### src/rtl/uart_tx_ctrl.sv
// UART transmit sequencer: accepts a byte over valid/ready and shifts it out
// as start, DATA_BITS data bits (LSB first), optional parity, 1 or 2 stop bits.
// Each line state lasts i_DIVISOR+1 clocks, timed by an internal bit counter.
//
// Ports:
//   P_CLK        system clock, rising edge
//   reset        synchronous active-high reset
//   i_DIVISOR    bit period minus one (sampled at accept)
//   i_PARITY_EN  insert parity bit (sampled at accept)
//   i_PARITY_ODD odd parity when 1, even when 0 (sampled at accept)
//   i_STOP2      two stop bits when 1 (sampled at accept)
//   i_DATA       byte to send (sampled at accept)
//   i_VALID      host offers a byte
//   o_READY      block can accept (IDLE only)
//   o_TX         serial line, idle high
//   o_BUSY       frame in progress
//   o_DONE       one-cycle pulse on the first IDLE cycle after a frame
module uart_tx_ctrl #(
  parameter int unsigned DATA_BITS = 8,
  parameter int unsigned CNT_BITS  = 16
) (
  input  logic                 P_CLK,
  input  logic                 reset,
  input  logic [CNT_BITS-1:0]  i_DIVISOR,
  input  logic                 i_PARITY_EN,
  input  logic                 i_PARITY_ODD,
  input  logic                 i_STOP2,
  input  logic [DATA_BITS-1:0] i_DATA,
  input  logic                 i_VALID,
  output logic                 o_READY,
  output logic                 o_TX,
  output logic                 o_BUSY,
  output logic                 o_DONE
);

  localparam int unsigned IDX_W = $clog2(DATA_BITS);

  typedef enum logic [2:0] {
    S_IDLE, S_START, S_DATA, S_PARITY, S_STOP1, S_STOP2
  } state_e;

  state_e                state_q, state_d;
  logic [CNT_BITS-1:0]   cnt_q, cnt_d;
  logic [CNT_BITS-1:0]   div_q, div_d;
  logic [IDX_W-1:0]      idx_q, idx_d;
  logic [DATA_BITS-1:0]  data_q, data_d;
  logic                  par_en_q, par_en_d;
  logic                  par_odd_q, par_odd_d;
  logic                  stop2_q, stop2_d;
  logic                  tx_q, tx_d;
  logic                  ready_q, ready_d;
  logic                  busy_q, busy_d;
  logic                  done_q, done_d;
  logic                  tick;
  logic [IDX_W-1:0]      idx_nxt;

  // State and datapath registers
  always_ff @(posedge P_CLK) begin
    if (reset) begin
      state_q   <= S_IDLE;
      cnt_q     <= '0;
      div_q     <= '0;
      idx_q     <= '0;
      data_q    <= '0;
      par_en_q  <= 1'b0;
      par_odd_q <= 1'b0;
      stop2_q   <= 1'b0;
      tx_q      <= 1'b1;
      ready_q   <= 1'b1;
      busy_q    <= 1'b0;
      done_q    <= 1'b0;
    end else begin
      state_q   <= state_d;
      cnt_q     <= cnt_d;
      div_q     <= div_d;
      idx_q     <= idx_d;
      data_q    <= data_d;
      par_en_q  <= par_en_d;
      par_odd_q <= par_odd_d;
      stop2_q   <= stop2_d;
      tx_q      <= tx_d;
      ready_q   <= ready_d;
      busy_q    <= busy_d;
      done_q    <= done_d;
    end
  end

  // Next-state, bit timer and registered output values
  always_comb begin
    state_d   = state_q;
    cnt_d     = cnt_q;
    div_d     = div_q;
    idx_d     = idx_q;
    data_d    = data_q;
    par_en_d  = par_en_q;
    par_odd_d = par_odd_q;
    stop2_d   = stop2_q;
    tx_d      = tx_q;
    done_d    = 1'b0;
    tick      = (cnt_q == div_q);
    idx_nxt   = idx_q + IDX_W'(1);

    // Counter free-runs outside IDLE and wraps on each bit boundary
    if (state_q != S_IDLE) begin
      cnt_d = tick ? '0 : cnt_q + CNT_BITS'(1);
    end

    case (state_q)
      S_IDLE: begin
        tx_d = 1'b1;
        if (i_VALID) begin
          data_d    = i_DATA;
          div_d     = i_DIVISOR;
          par_en_d  = i_PARITY_EN;
          par_odd_d = i_PARITY_ODD;
          stop2_d   = i_STOP2;
          cnt_d     = '0;
          idx_d     = '0;
          tx_d      = 1'b0;
          state_d   = S_START;
        end
      end
      S_START: begin
        if (tick) begin
          state_d = S_DATA;
          idx_d   = '0;
          tx_d    = data_q[0];
        end
      end
      S_DATA: begin
        if (tick) begin
          if (idx_q != IDX_W'(DATA_BITS - 1)) begin
            idx_d = idx_nxt;
            tx_d  = data_q[idx_nxt];
          end else if (par_en_q) begin
            state_d = S_PARITY;
            tx_d    = (^data_q) ^ par_odd_q;
          end else begin
            state_d = S_STOP1;
            tx_d    = 1'b1;
          end
        end
      end
      S_PARITY: begin
        if (tick) begin
          state_d = S_STOP1;
          tx_d    = 1'b1;
        end
      end
      S_STOP1: begin
        if (tick) begin
          if (stop2_q) begin
            state_d = S_STOP2;
          end else begin
            state_d = S_IDLE;
            done_d  = 1'b1;
          end
        end
      end
      S_STOP2: begin
        if (tick) begin
          state_d = S_IDLE;
          done_d  = 1'b1;
        end
      end
      default: begin
        state_d = S_IDLE;
        tx_d    = 1'b1;
      end
    endcase

    ready_d = (state_d == S_IDLE);
    busy_d  = (state_d != S_IDLE);
  end

  assign o_TX    = tx_q;
  assign o_READY = ready_q;
  assign o_BUSY  = busy_q;
  assign o_DONE  = done_q;

endmodule

### config.mk
export PLATFORM = ihp-sg13g2
export DESIGN_NAME = uart_tx_ctrl
export DESIGN_NICKNAME = d
export VERILOG_FILES = /design/src/rtl/uart_tx_ctrl.sv
export SDC_FILE = /design/constraint.sdc
export NUM_CORES = 1
export LEC_CHECK = 0
export BUFFER_PORTS_ARGS = -buffer_cell sg13g2_buf_2
export CORE_ASPECT_RATIO = 1.25
export CORE_UTILIZATION = 41
export DETAILED_ROUTE_END_ITERATION = 10
export PLACE_DENSITY_LB_ADDON = 0.15
export SLEW_MARGIN = 20
export SYNTH_ARGS = -nofsm -noshare
export SYNTH_HDL_FRONTEND = slang
export SYNTH_SLANG_ARGS = --single-unit
### constraint.sdc
create_clock -name P_CLK -period 1.25 [get_ports P_CLK]
set_input_delay 0.3125 -clock P_CLK [delete_from_list [all_inputs] [get_ports P_CLK]]
set_output_delay 0.3125 -clock P_CLK [all_outputs]
set_load 0.05 [all_outputs]
==> impl_results.html, run 1 <==
<table>
<tr><th>Metric</th><th>Value</th></tr>
<tr><th colspan="2">Logic synthesis</th></tr>
<tr><td>Distinct cells, synth</td><td>30</td></tr>
<tr><td>Post-Syn Area</td><td>5350 um2</td></tr>
<tr><td>Synth warn</td><td>1</td></tr>
<tr><td>Seq/Total Area, Yosys</td><td>0.486</td></tr>
<tr><td>Post-synthesis cell count</td><td>344</td></tr>
<tr><td>Number of storage elements in the synthesis netlist</td><td>53</td></tr>
<tr><td>Mean area per synthesized cell</td><td>15.5 um2</td></tr>
<tr><th colspan="2">Floorplanning</th></tr>
<tr><td>Ports placed on the boundary</td><td>34</td></tr>
<tr><td>Effective utilization at floorplan</td><td>0.421</td></tr>
<tr><td>Core box area</td><td>12700 um2</td></tr>
<tr><td>Num rows</td><td>33</td></tr>
<tr><td>Die X-Extent</td><td>137 um</td></tr>
<tr><td># Taps</td><td>0</td></tr>
<tr><td>Floorplan die height</td><td>163 um</td></tr>
<tr><td>Die Footprint</td><td>22300 um2</td></tr>
<tr><th colspan="2">Pwr</th></tr>
<tr><td>Power Density</td><td>643 nW/um2</td></tr>
<tr><td>Leak Pwr</td><td>379 nW</td></tr>
<tr><td>Total design power</td><td>4.42 mW</td></tr>
<tr><td>Maximum VDD drop</td><td>6.39 mV</td></tr>
<tr><th colspan="2">Timing</th></tr>
<tr><td>Setup repair after global routing missed its margin</td><td>yes</td></tr>
<tr><td>Transition at the pin with the smallest max-transition slack</td><td>0.207 ns</td></tr>
<tr><td>Min setup slack post-route</td><td>-0.108 ns</td></tr>
<tr><td>Count of final setup violators</td><td>26</td></tr>
<tr><td>Endpoints failing hold</td><td>0</td></tr>
<tr><td>Peak clock frequency supported by timing</td><td>736 MHz</td></tr>
<tr><td>Slew Limit Headroom</td><td>0.917</td></tr>
<tr><td>Final worst hold slack</td><td>0.244 ns</td></tr>
<tr><td>Share of the clock period used by the worst path after layout</td><td>1.09</td></tr>
<tr><td>Max Transition Viols Final</td><td>0</td></tr>
<tr><td>Layout Skew</td><td>0.0108 ns</td></tr>
<tr><td>Max-fanout violation count</td><td>0</td></tr>
<tr><td>Min Tclk post-route</td><td>1.36 ns</td></tr>
<tr><td>Sum of negative setup slack</td><td>-1.47 ns</td></tr>
<tr><th colspan="2">Clock tree</th></tr>
<tr><td>Clk Tree Root Cell</td><td>sg13g2_buf_4</td></tr>
<tr><td>CTS clk-pin slew, worst paths</td><td>0.06 ns</td></tr>
<tr><td>Maximum clock insertion buffer count</td><td>2</td></tr>
<tr><td>Later-pin clock latency in the skew report</td><td>0.24 ns</td></tr>
<tr><td>Number of levels in the clock H-tree</td><td>3</td></tr>
<tr><td>Number of clock buffers inserted by TritonCTS</td><td>9</td></tr>
<tr><td>Clock tree from TritonCTS</td><td>built</td></tr>
<tr><td>Number of buffers inserted by hold repair at cts</td><td>0</td></tr>
<tr><td>Clock sinks</td><td>53</td></tr>
<tr><th colspan="2">Layout</th></tr>
<tr><td>Count of nets after finishing</td><td>531</td></tr>
<tr><td>Post-route core utilization</td><td>0.542</td></tr>
<tr><td>Fraction of layout instances using a drive strength above 1</td><td>0.181</td></tr>
<tr><td>Most frequent cells in the layout</td><td>sg13g2_nand2_1, sg13g2_buf_1, sg13g2_tiehi</td></tr>
<tr><td>Ant diodes</td><td>0</td></tr>
<tr><td>Fill count</td><td>772</td></tr>
<tr><td>Total area of multi-input combinational cells</td><td>2640 um2</td></tr>
<tr><td>Post-synthesis to final-layout area growth</td><td>28.6%</td></tr>
<tr><td>Most common cell after layout, fill and taps aside</td><td>sg13g2_nand2_1</td></tr>
<tr><td>Flip-flop and latch area</td><td>2610 um2</td></tr>
<tr><th colspan="2">Placed design</th></tr>
<tr><td>IO buf count</td><td>33</td></tr>
<tr><td>Routability cong.</td><td>0.476</td></tr>
<tr><td>Total half-perimeter wirelength after legalization and detailed placement</td><td>8030 um</td></tr>
<tr><th colspan="2">Detailed routing</th></tr>
<tr><td>Remaining number of nets flagged by the antenna check after routing</td><td>0</td></tr>
<tr><td>Average via count per standard cell</td><td>5.50</td></tr>
<tr><td>Total wire length after detailed routing</td><td>10300 um</td></tr>
<tr><td>Wire per inst</td><td>20.6 um</td></tr>
<tr><td>Total DRC errors in the routed layout</td><td>0</td></tr>
<tr><td>Total Metal3 wirelength after detailed routing</td><td>4120 um</td></tr>
<tr><td>Number of iterations in the first detailed-routing pass</td><td>4</td></tr>
<tr><td>Total number of vias</td><td>2763</td></tr>
<tr><td>Wire length on Metal4</td><td>698 um</td></tr>
<tr><td>Wire length on Metal2</td><td>5510 um</td></tr>
<tr><td>Drt first-iter violations</td><td>158</td></tr>
<tr><td>Top routing layer used</td><td>Metal4</td></tr>
<tr><th colspan="2">Hold path</th></tr>
<tr><td>End point of the worst hold path</td><td>div_q[5]</td></tr>
<tr><td>Startpoint of the worst hold path</td><td>i_DIVISOR[5]</td></tr>
<tr><td>Count of cells along the worst hold path</td><td>3</td></tr>
<tr><td>Class of the tightest hold or removal check</td><td>in2reg</td></tr>
<tr><th colspan="2">Global routing</th></tr>
<tr><td>GRT Overall Usage</td><td>0.0662</td></tr>
<tr><td>Antenna violations before repair</td><td>0</td></tr>
<tr><td>Number of global-route vias before repair</td><td>2752</td></tr>
<tr><td>First-pass GRT wire length</td><td>16700 um</td></tr>
<tr><td>GRT overflow</td><td>0</td></tr>
<tr><td>Maximum number of pins on one net before global-route repair</td><td>9</td></tr>
<tr><th colspan="2">Worst setup path</th></tr>
<tr><td>CP Data Required Time</td><td>1.36 ns</td></tr>
<tr><td>Reg-to-reg slack, setup</td><td>-0.11 ns</td></tr>
<tr><td>Arrival @ worst endpoint</td><td>1.47 ns</td></tr>
<tr><td>R2r startpoint</td><td>cnt_q[3]</td></tr>
<tr><td>Capturing point of the worst reg2reg path</td><td>o_TX</td></tr>
<tr><td>Classification of the worst setup path</td><td>reg2reg</td></tr>
<tr><td>Register-to-Register Path Depth</td><td>9</td></tr>
<tr><td>Startpoint Class</td><td>register</td></tr>
<tr><td>Worst setup EP type</td><td>register</td></tr>
<tr><td>Max Fanout on Critical Path</td><td>5</td></tr>
<tr><th colspan="2">Run status</th></tr>
<tr><td>Result of the run</td><td>complete, but fails checks</td></tr>
<tr><td>Violations in the final reports</td><td>negative setup slack</td></tr>
<tr><th colspan="2">Run</th></tr>
<tr><td>Number of max-cap violations</td><td>0</td></tr>
</table>
cell families (layout without fill, tap and decap cells):
group                  count (synthesis)  in the layout  share of synthesized area
XOR/XNOR                              26             26                     0.0706
AND/OR/NAND/NOR                      153            153                      0.251
buffers and inverters                 33            139                     0.0424
flip-flops                            53             53                      0.486
AO/OA/AOI/OAI                         76             76                      0.139
other                                  1             53                    0.00136
multiplexers                           2              2                     0.0105
flip-flops by register name, indices dropped and copies added (netlist names), 3 cells and up:
register and cells:
cnt_q 16, data_q 8, div_q 16, idx_q 3, state_q 3
cell type report:
cell class,count,share of cell area
inverter,13,0.0103
multi-input combinational,257,0.384
clock inverter,3,0.00237
tie,53,0.0559
sequential,53,0.379
clock buffer,9,0.0190
timing repair buffer,114,0.149
cell usage after synthesis (all sizes together):
| library cell | instances | area share |
|---|---|---|
| nor2 | 13 | 0.018 |
| dfrbpq | 53 | 0.49 |
| nor4 | 4 | 0.010 |
| buf | 20 | 0.029 |
| o21ai | 15 | 0.025 |
| mux4 | 1 | 0.0071 |
| xor2 | 3 | 0.0081 |
| nand4 | 8 | 0.016 |
| nor3 | 20 | 0.035 |
| a22oi | 3 | 0.0061 |
| nand2 | 69 | 0.094 |
| tiehi | 1 | 0.0014 |
| and4 | 4 | 0.011 |
| a21oi | 48 | 0.081 |
| a221oi | 6 | 0.016 |
| mux2 | 1 | 0.0034 |
| or2 | 3 | 0.0051 |
| nand2b | 2 | 0.0034 |
| and3 | 3 | 0.0071 |
| nor2b | 3 | 0.0051 |
| nand3 | 5 | 0.0085 |
| nand3b | 8 | 0.019 |
| inv | 13 | 0.013 |
| xnor2 | 23 | 0.062 |
| a21o | 4 | 0.0095 |
| and2 | 11 | 0.019 |
layer usage:
layer	GRT usage	vias to the layer above
Metal1	-	1485
Metal2	0.184	1186
Metal3	0.0921	92
Metal4	0.00234	0
Metal5	0	-
report_power, final:
group,internal [mW],switching [mW]
logic,0.565,0.659
registers,2.49,0.0656
clock network,0.273,0.363
per-stage QoR:
stage	setup WS [ns]	cells	area (um2)
after floorplan	0.0121	396	5720
after global placement	-0.138	481	6420
after detailed placement	-0.242	482	6430
after CTS	-0.116	497	6680
after global routing	-0.240	502	6880
final	-0.108	502	6880
worst max-delay path, stage by stage (launching register included):
cell and delay (ns):
sg13g2_dfrbpq_2 0.21, sg13g2_xnor2_1 0.09, sg13g2_nand4_1 0.18, sg13g2_nor4_2 0.21
sg13g2_buf_2 0.15, sg13g2_buf_8 0.08, sg13g2_buf_8 0.06, sg13g2_nor2_2 0.03
sg13g2_nor4_2 0.13, sg13g2_a21oi_1 0.08
how the worst max path moves through the flow:
stage | startpoint | to | depth (start not counted)
after global placement | div_q[4] | cnt_q[4] | 7
after floorplan | cnt_q[0] | cnt_q[15] | 7
after global routing | div_q[0] | idx_q[1] | 7
final | cnt_q[3] | o_TX | 9
after CTS | div_q[0] | idx_q[1] | 7
after detailed placement | cnt_q[4] | cnt_q[6] | 8
repair_timing:
action | CTS | global route
gates resized for setup | 14 | 29
setup endpoints to repair | 26 | 27
pin swaps | 14 | 13
setup buffers | 4 | 7
(Power assumes the default switching activity.)
==> run 2: changes to the inputs <==
- CTS_BUF_LIST: default -> sg13g2_buf_2
- SKIP_CTS_REPAIR_TIMING: default -> 1
==> run 2 against run 1 <==
Compared with the run above:
- the run still ends with negative setup slack unresolved
- via count fell by 1.1%
- register-to-register slack got worse by 0.02 ns
- first-iteration DRC count rose by 10%
- critical path depth did not move
- sequential share of layout area rose by 1.1 points
- worst setup slack got worse by 0.017 ns
- count of clock-buffer cells in the layout did not move
- die area did not move
- clock power fell by 21%
- largest cell class is now registers
- largest power group unchanged
==> impl_results.html, run 2 (synthesis gave the netlist of run 1 again) <==
<table>
<tr><th>Metric</th><th>Value</th></tr>
<tr><th colspan="2">Layout</th></tr>
<tr><td>Final std cells w/o fill</td><td>497 (was 502)</td></tr>
<tr><td>Fill count</td><td>782 (was 772)</td></tr>
<tr><td>Ant diodes</td><td>0 (unchanged)</td></tr>
<tr><td>Most frequent cells in the layout</td><td>sg13g2_nand2_1, sg13g2_buf_1, sg13g2_buf_2, sg13g2_tiehi, sg13g2_a21oi_1 (was sg13g2_nand2_1, sg13g2_buf_1, sg13g2_tiehi)</td></tr>
<tr><td>Most common cell after layout, fill and taps aside</td><td>sg13g2_nand2_1 (unchanged)</td></tr>
<tr><td>Count of nets after finishing</td><td>526 (was 531)</td></tr>
<tr><td>Post-synthesis to final-layout area growth</td><td>25.1% (was 28.6%)</td></tr>
<tr><td>Top flop regs</td><td>cnt_q x16, div_q x16, data_q x8 (unchanged)</td></tr>
<tr><td>Fraction of layout instances using a drive strength above 1</td><td>0.163 (was 0.181)</td></tr>
<tr><th colspan="2">Clock tree</th></tr>
<tr><td>Clk Tree Root Cell</td><td>sg13g2_buf_2 (was sg13g2_buf_4)</td></tr>
<tr><td>Maximum clock insertion buffer count</td><td>2 (unchanged)</td></tr>
<tr><td>Number of levels in the clock H-tree</td><td>3 (unchanged)</td></tr>
<tr><td>Clock tree from TritonCTS</td><td>built (unchanged)</td></tr>
<tr><td>Number of clock buffers inserted by TritonCTS</td><td>9 (unchanged)</td></tr>
<tr><td>CTS clk-pin slew, worst paths</td><td>0.08 ns (was 0.06 ns)</td></tr>
<tr><td>Later-pin clock latency in the skew report</td><td>0.28 ns (was 0.24 ns)</td></tr>
<tr><td>Clock sinks</td><td>53 (unchanged)</td></tr>
<tr><th colspan="2">Global routing</th></tr>
<tr><td>GRT Overall Usage</td><td>0.0655 (was 0.0662)</td></tr>
<tr><td>First-pass GRT wire length</td><td>16400 um (was 16700 um)</td></tr>
<tr><td>GRT overflow</td><td>0 (unchanged)</td></tr>
<tr><td>Number of global-route vias before repair</td><td>2720 (was 2752)</td></tr>
<tr><td>Maximum number of pins on one net before global-route repair</td><td>9 (unchanged)</td></tr>
<tr><td>Antenna violations before repair</td><td>0 (unchanged)</td></tr>
<tr><th colspan="2">Run status</th></tr>
<tr><td>Violations in the final reports</td><td>negative setup slack (unchanged)</td></tr>
<tr><td>Result of the run</td><td>complete, but fails checks (unchanged)</td></tr>
<tr><th colspan="2">Detailed routing</th></tr>
<tr><td>Remaining number of nets flagged by the antenna check after routing</td><td>0 (unchanged)</td></tr>
<tr><td>Total DRC errors in the routed layout</td><td>0 (unchanged)</td></tr>
<tr><td>Total wire length after detailed routing</td><td>10200 um (was 10300 um)</td></tr>
<tr><td>Total number of vias</td><td>2733 (was 2763)</td></tr>
<tr><td>Drt first-iter violations</td><td>174 (was 158)</td></tr>
<tr><td>Wire per inst</td><td>20.6 um (about the same)</td></tr>
<tr><td>Number of iterations in the first detailed-routing pass</td><td>4 (unchanged)</td></tr>
<tr><td>Average via count per standard cell</td><td>5.50 (about the same)</td></tr>
<tr><th colspan="2">Floorplanning</th></tr>
<tr><td>Effective utilization at floorplan</td><td>0.421 (unchanged)</td></tr>
<tr><td>Core box area</td><td>12700 um2 (unchanged)</td></tr>
<tr><td>Num rows</td><td>33 (unchanged)</td></tr>
<tr><td>Die Footprint</td><td>22300 um2 (unchanged)</td></tr>
<tr><td>Ports placed on the boundary</td><td>34 (unchanged)</td></tr>
<tr><td>Floorplan die height</td><td>163 um (unchanged)</td></tr>
<tr><td># Taps</td><td>0 (unchanged)</td></tr>
<tr><td>Die X-Extent</td><td>137 um (unchanged)</td></tr>
<tr><th colspan="2">Placed design</th></tr>
<tr><td>Pre-CTS WS</td><td>-0.242 ns (unchanged)</td></tr>
<tr><td>Placed cell count</td><td>482 (unchanged)</td></tr>
<tr><td>IO buf count</td><td>33 (unchanged)</td></tr>
<tr><td>Routability cong.</td><td>0.476 (unchanged)</td></tr>
<tr><td>Total half-perimeter wirelength after legalization and detailed placement</td><td>8030 um (unchanged)</td></tr>
<tr><th colspan="2">Pwr</th></tr>
<tr><td>Maximum VDD drop</td><td>6.32 mV (was 6.39 mV)</td></tr>
<tr><td>Power Density</td><td>621 nW/um2 (was 643 nW/um2)</td></tr>
<tr><td>Leak Pwr</td><td>386 nW (was 379 nW)</td></tr>
<tr><th colspan="2">Timing</th></tr>
<tr><td>Sum of negative setup slack</td><td>-1.85 ns (was -1.47 ns)</td></tr>
<tr><td>Setup repair after global routing missed its margin</td><td>yes (unchanged)</td></tr>
<tr><td>Min Tclk post-route</td><td>1.38 ns (was 1.36 ns)</td></tr>
<tr><td>Max-fanout violation count</td><td>0 (unchanged)</td></tr>
<tr><td>Slew Limit Headroom</td><td>0.914 (was 0.917)</td></tr>
<tr><td>Count of final setup violators</td><td>26 (unchanged)</td></tr>
<tr><td>Peak clock frequency supported by timing</td><td>727 MHz (was 736 MHz)</td></tr>
<tr><td>Share of the clock period used by the worst path after layout</td><td>1.10 (was 1.09)</td></tr>
<tr><td>Min setup slack post-route</td><td>-0.125 ns (was -0.108 ns)</td></tr>
<tr><td>Transition at the pin with the smallest max-transition slack</td><td>0.215 ns (was 0.207 ns)</td></tr>
<tr><td>Endpoints failing hold</td><td>0 (unchanged)</td></tr>
<tr><td>Layout Skew</td><td>0.0152 ns (was 0.0108 ns)</td></tr>
<tr><td>Max Transition Viols Final</td><td>0 (unchanged)</td></tr>
<tr><th colspan="2">Worst setup path</th></tr>
<tr><td>Worst setup EP type</td><td>register (unchanged)</td></tr>
<tr><td>Max Fanout on Critical Path</td><td>8 (was 5)</td></tr>
<tr><td>Critical Path Max Stage Delay</td><td>0.21 ns (about the same)</td></tr>
<tr><td>Arrival @ worst endpoint</td><td>1.53 ns (was 1.47 ns)</td></tr>
<tr><td>Classification of the worst setup path</td><td>reg2reg (unchanged)</td></tr>
<tr><td>Worst path slowest cell</td><td>sg13g2_dfrbpq_2 (unchanged)</td></tr>
<tr><td>CP Data Required Time</td><td>1.41 ns (was 1.36 ns)</td></tr>
<tr><td>Startpoint Class</td><td>register (unchanged)</td></tr>
<tr><td>Cell-by-cell listing of the critical path</td><td>xnor2_1 &gt; nand4_1 &gt; nor4_2 &gt; buf_1 &gt; buf_2 &gt; buf_8 &gt; nor3_1 &gt; o21ai_1 &gt; a21oi_1 (was xnor2_1 &gt; nand4_1 &gt; nor4_2 &gt; buf_2 &gt; buf_8 &gt; buf_8 &gt; nor2_2 &gt; nor4_2 &gt; a21oi_1)</td></tr>
<tr><th colspan="2">Hold path</th></tr>
<tr><td>Class of the tightest hold or removal check</td><td>in2reg (unchanged)</td></tr>
<tr><th colspan="2">Run</th></tr>
<tr><td>Number of max-cap violations</td><td>0 (unchanged)</td></tr>
</table>
## run 2: cell type report
cell class	instances	area [um2]	area share
inverters	13	70.8	0.0106
repair buffers	109	918	0.137
multi-input cells	257	2610	0.390
flip-flops and latches	53	2610	0.390
clock inverters	3	16.3	0.00244
clock buffers	9	81.6	0.0122
tie cells	53	385	0.0575
## run 2: path summary, 6_finish.rpt
kind | slack [ns] | from | cells after the start | end
setup / recovery | -0.13 | cnt_q[4] | 9 | cnt_q[6]
hold / removal | 0.19 | i_DIVISOR[5] | 3 | div_q[5]
setup reg to reg | -0.13 | cnt_q[4] | 9 | cnt_q[6]
hold reg to reg | 0.32 | div_q[2] | 2 | div_q[2]
## run 2: metrics by stage
step	cell area, um2	hold slack [ns]	power, mW	util
floorplan	5720	0.286	3.24	-
global placement	6420	0.297	3.57	0.506
detailed placement	6430	0.302	3.59	0.506
CTS	6530	0.172	4.08	0.514
global route	6690	0.145	4.37	0.527
finish	6690	0.195	4.16	0.527
## run 2: power breakdown
part	internal, mW	total [mW]	switching (mW)
Combinational	0.474	1.11	0.638
Sequential	2.47	2.54	0.0661
Clock	0.151	0.503	0.353
Total	3.10	4.16	1.06
## run 2: metal layers
| metal | GRT usage | up-vias | wire (um) |
|---|---|---|---|
| Metal1 | - | 1473 | - |
| Metal5 | 0 | - | 0 |
| Metal3 | 0.0915 | 68 | 4130 |
| Metal2 | 0.182 | 1192 | 5730 |
| Metal4 | 0.00149 | 0 | 377 |
## run 2: worst max-delay path: cells and delay by family (launching register included)
family / cells / cell delay, ns
buffers and inverters: 3 / 0.29
AO/OA/AOI/OAI: 2 / 0.20
XOR/XNOR: 1 / 0.14
AND/OR/NAND/NOR: 3 / 0.42
flip-flops: 1 / 0.21
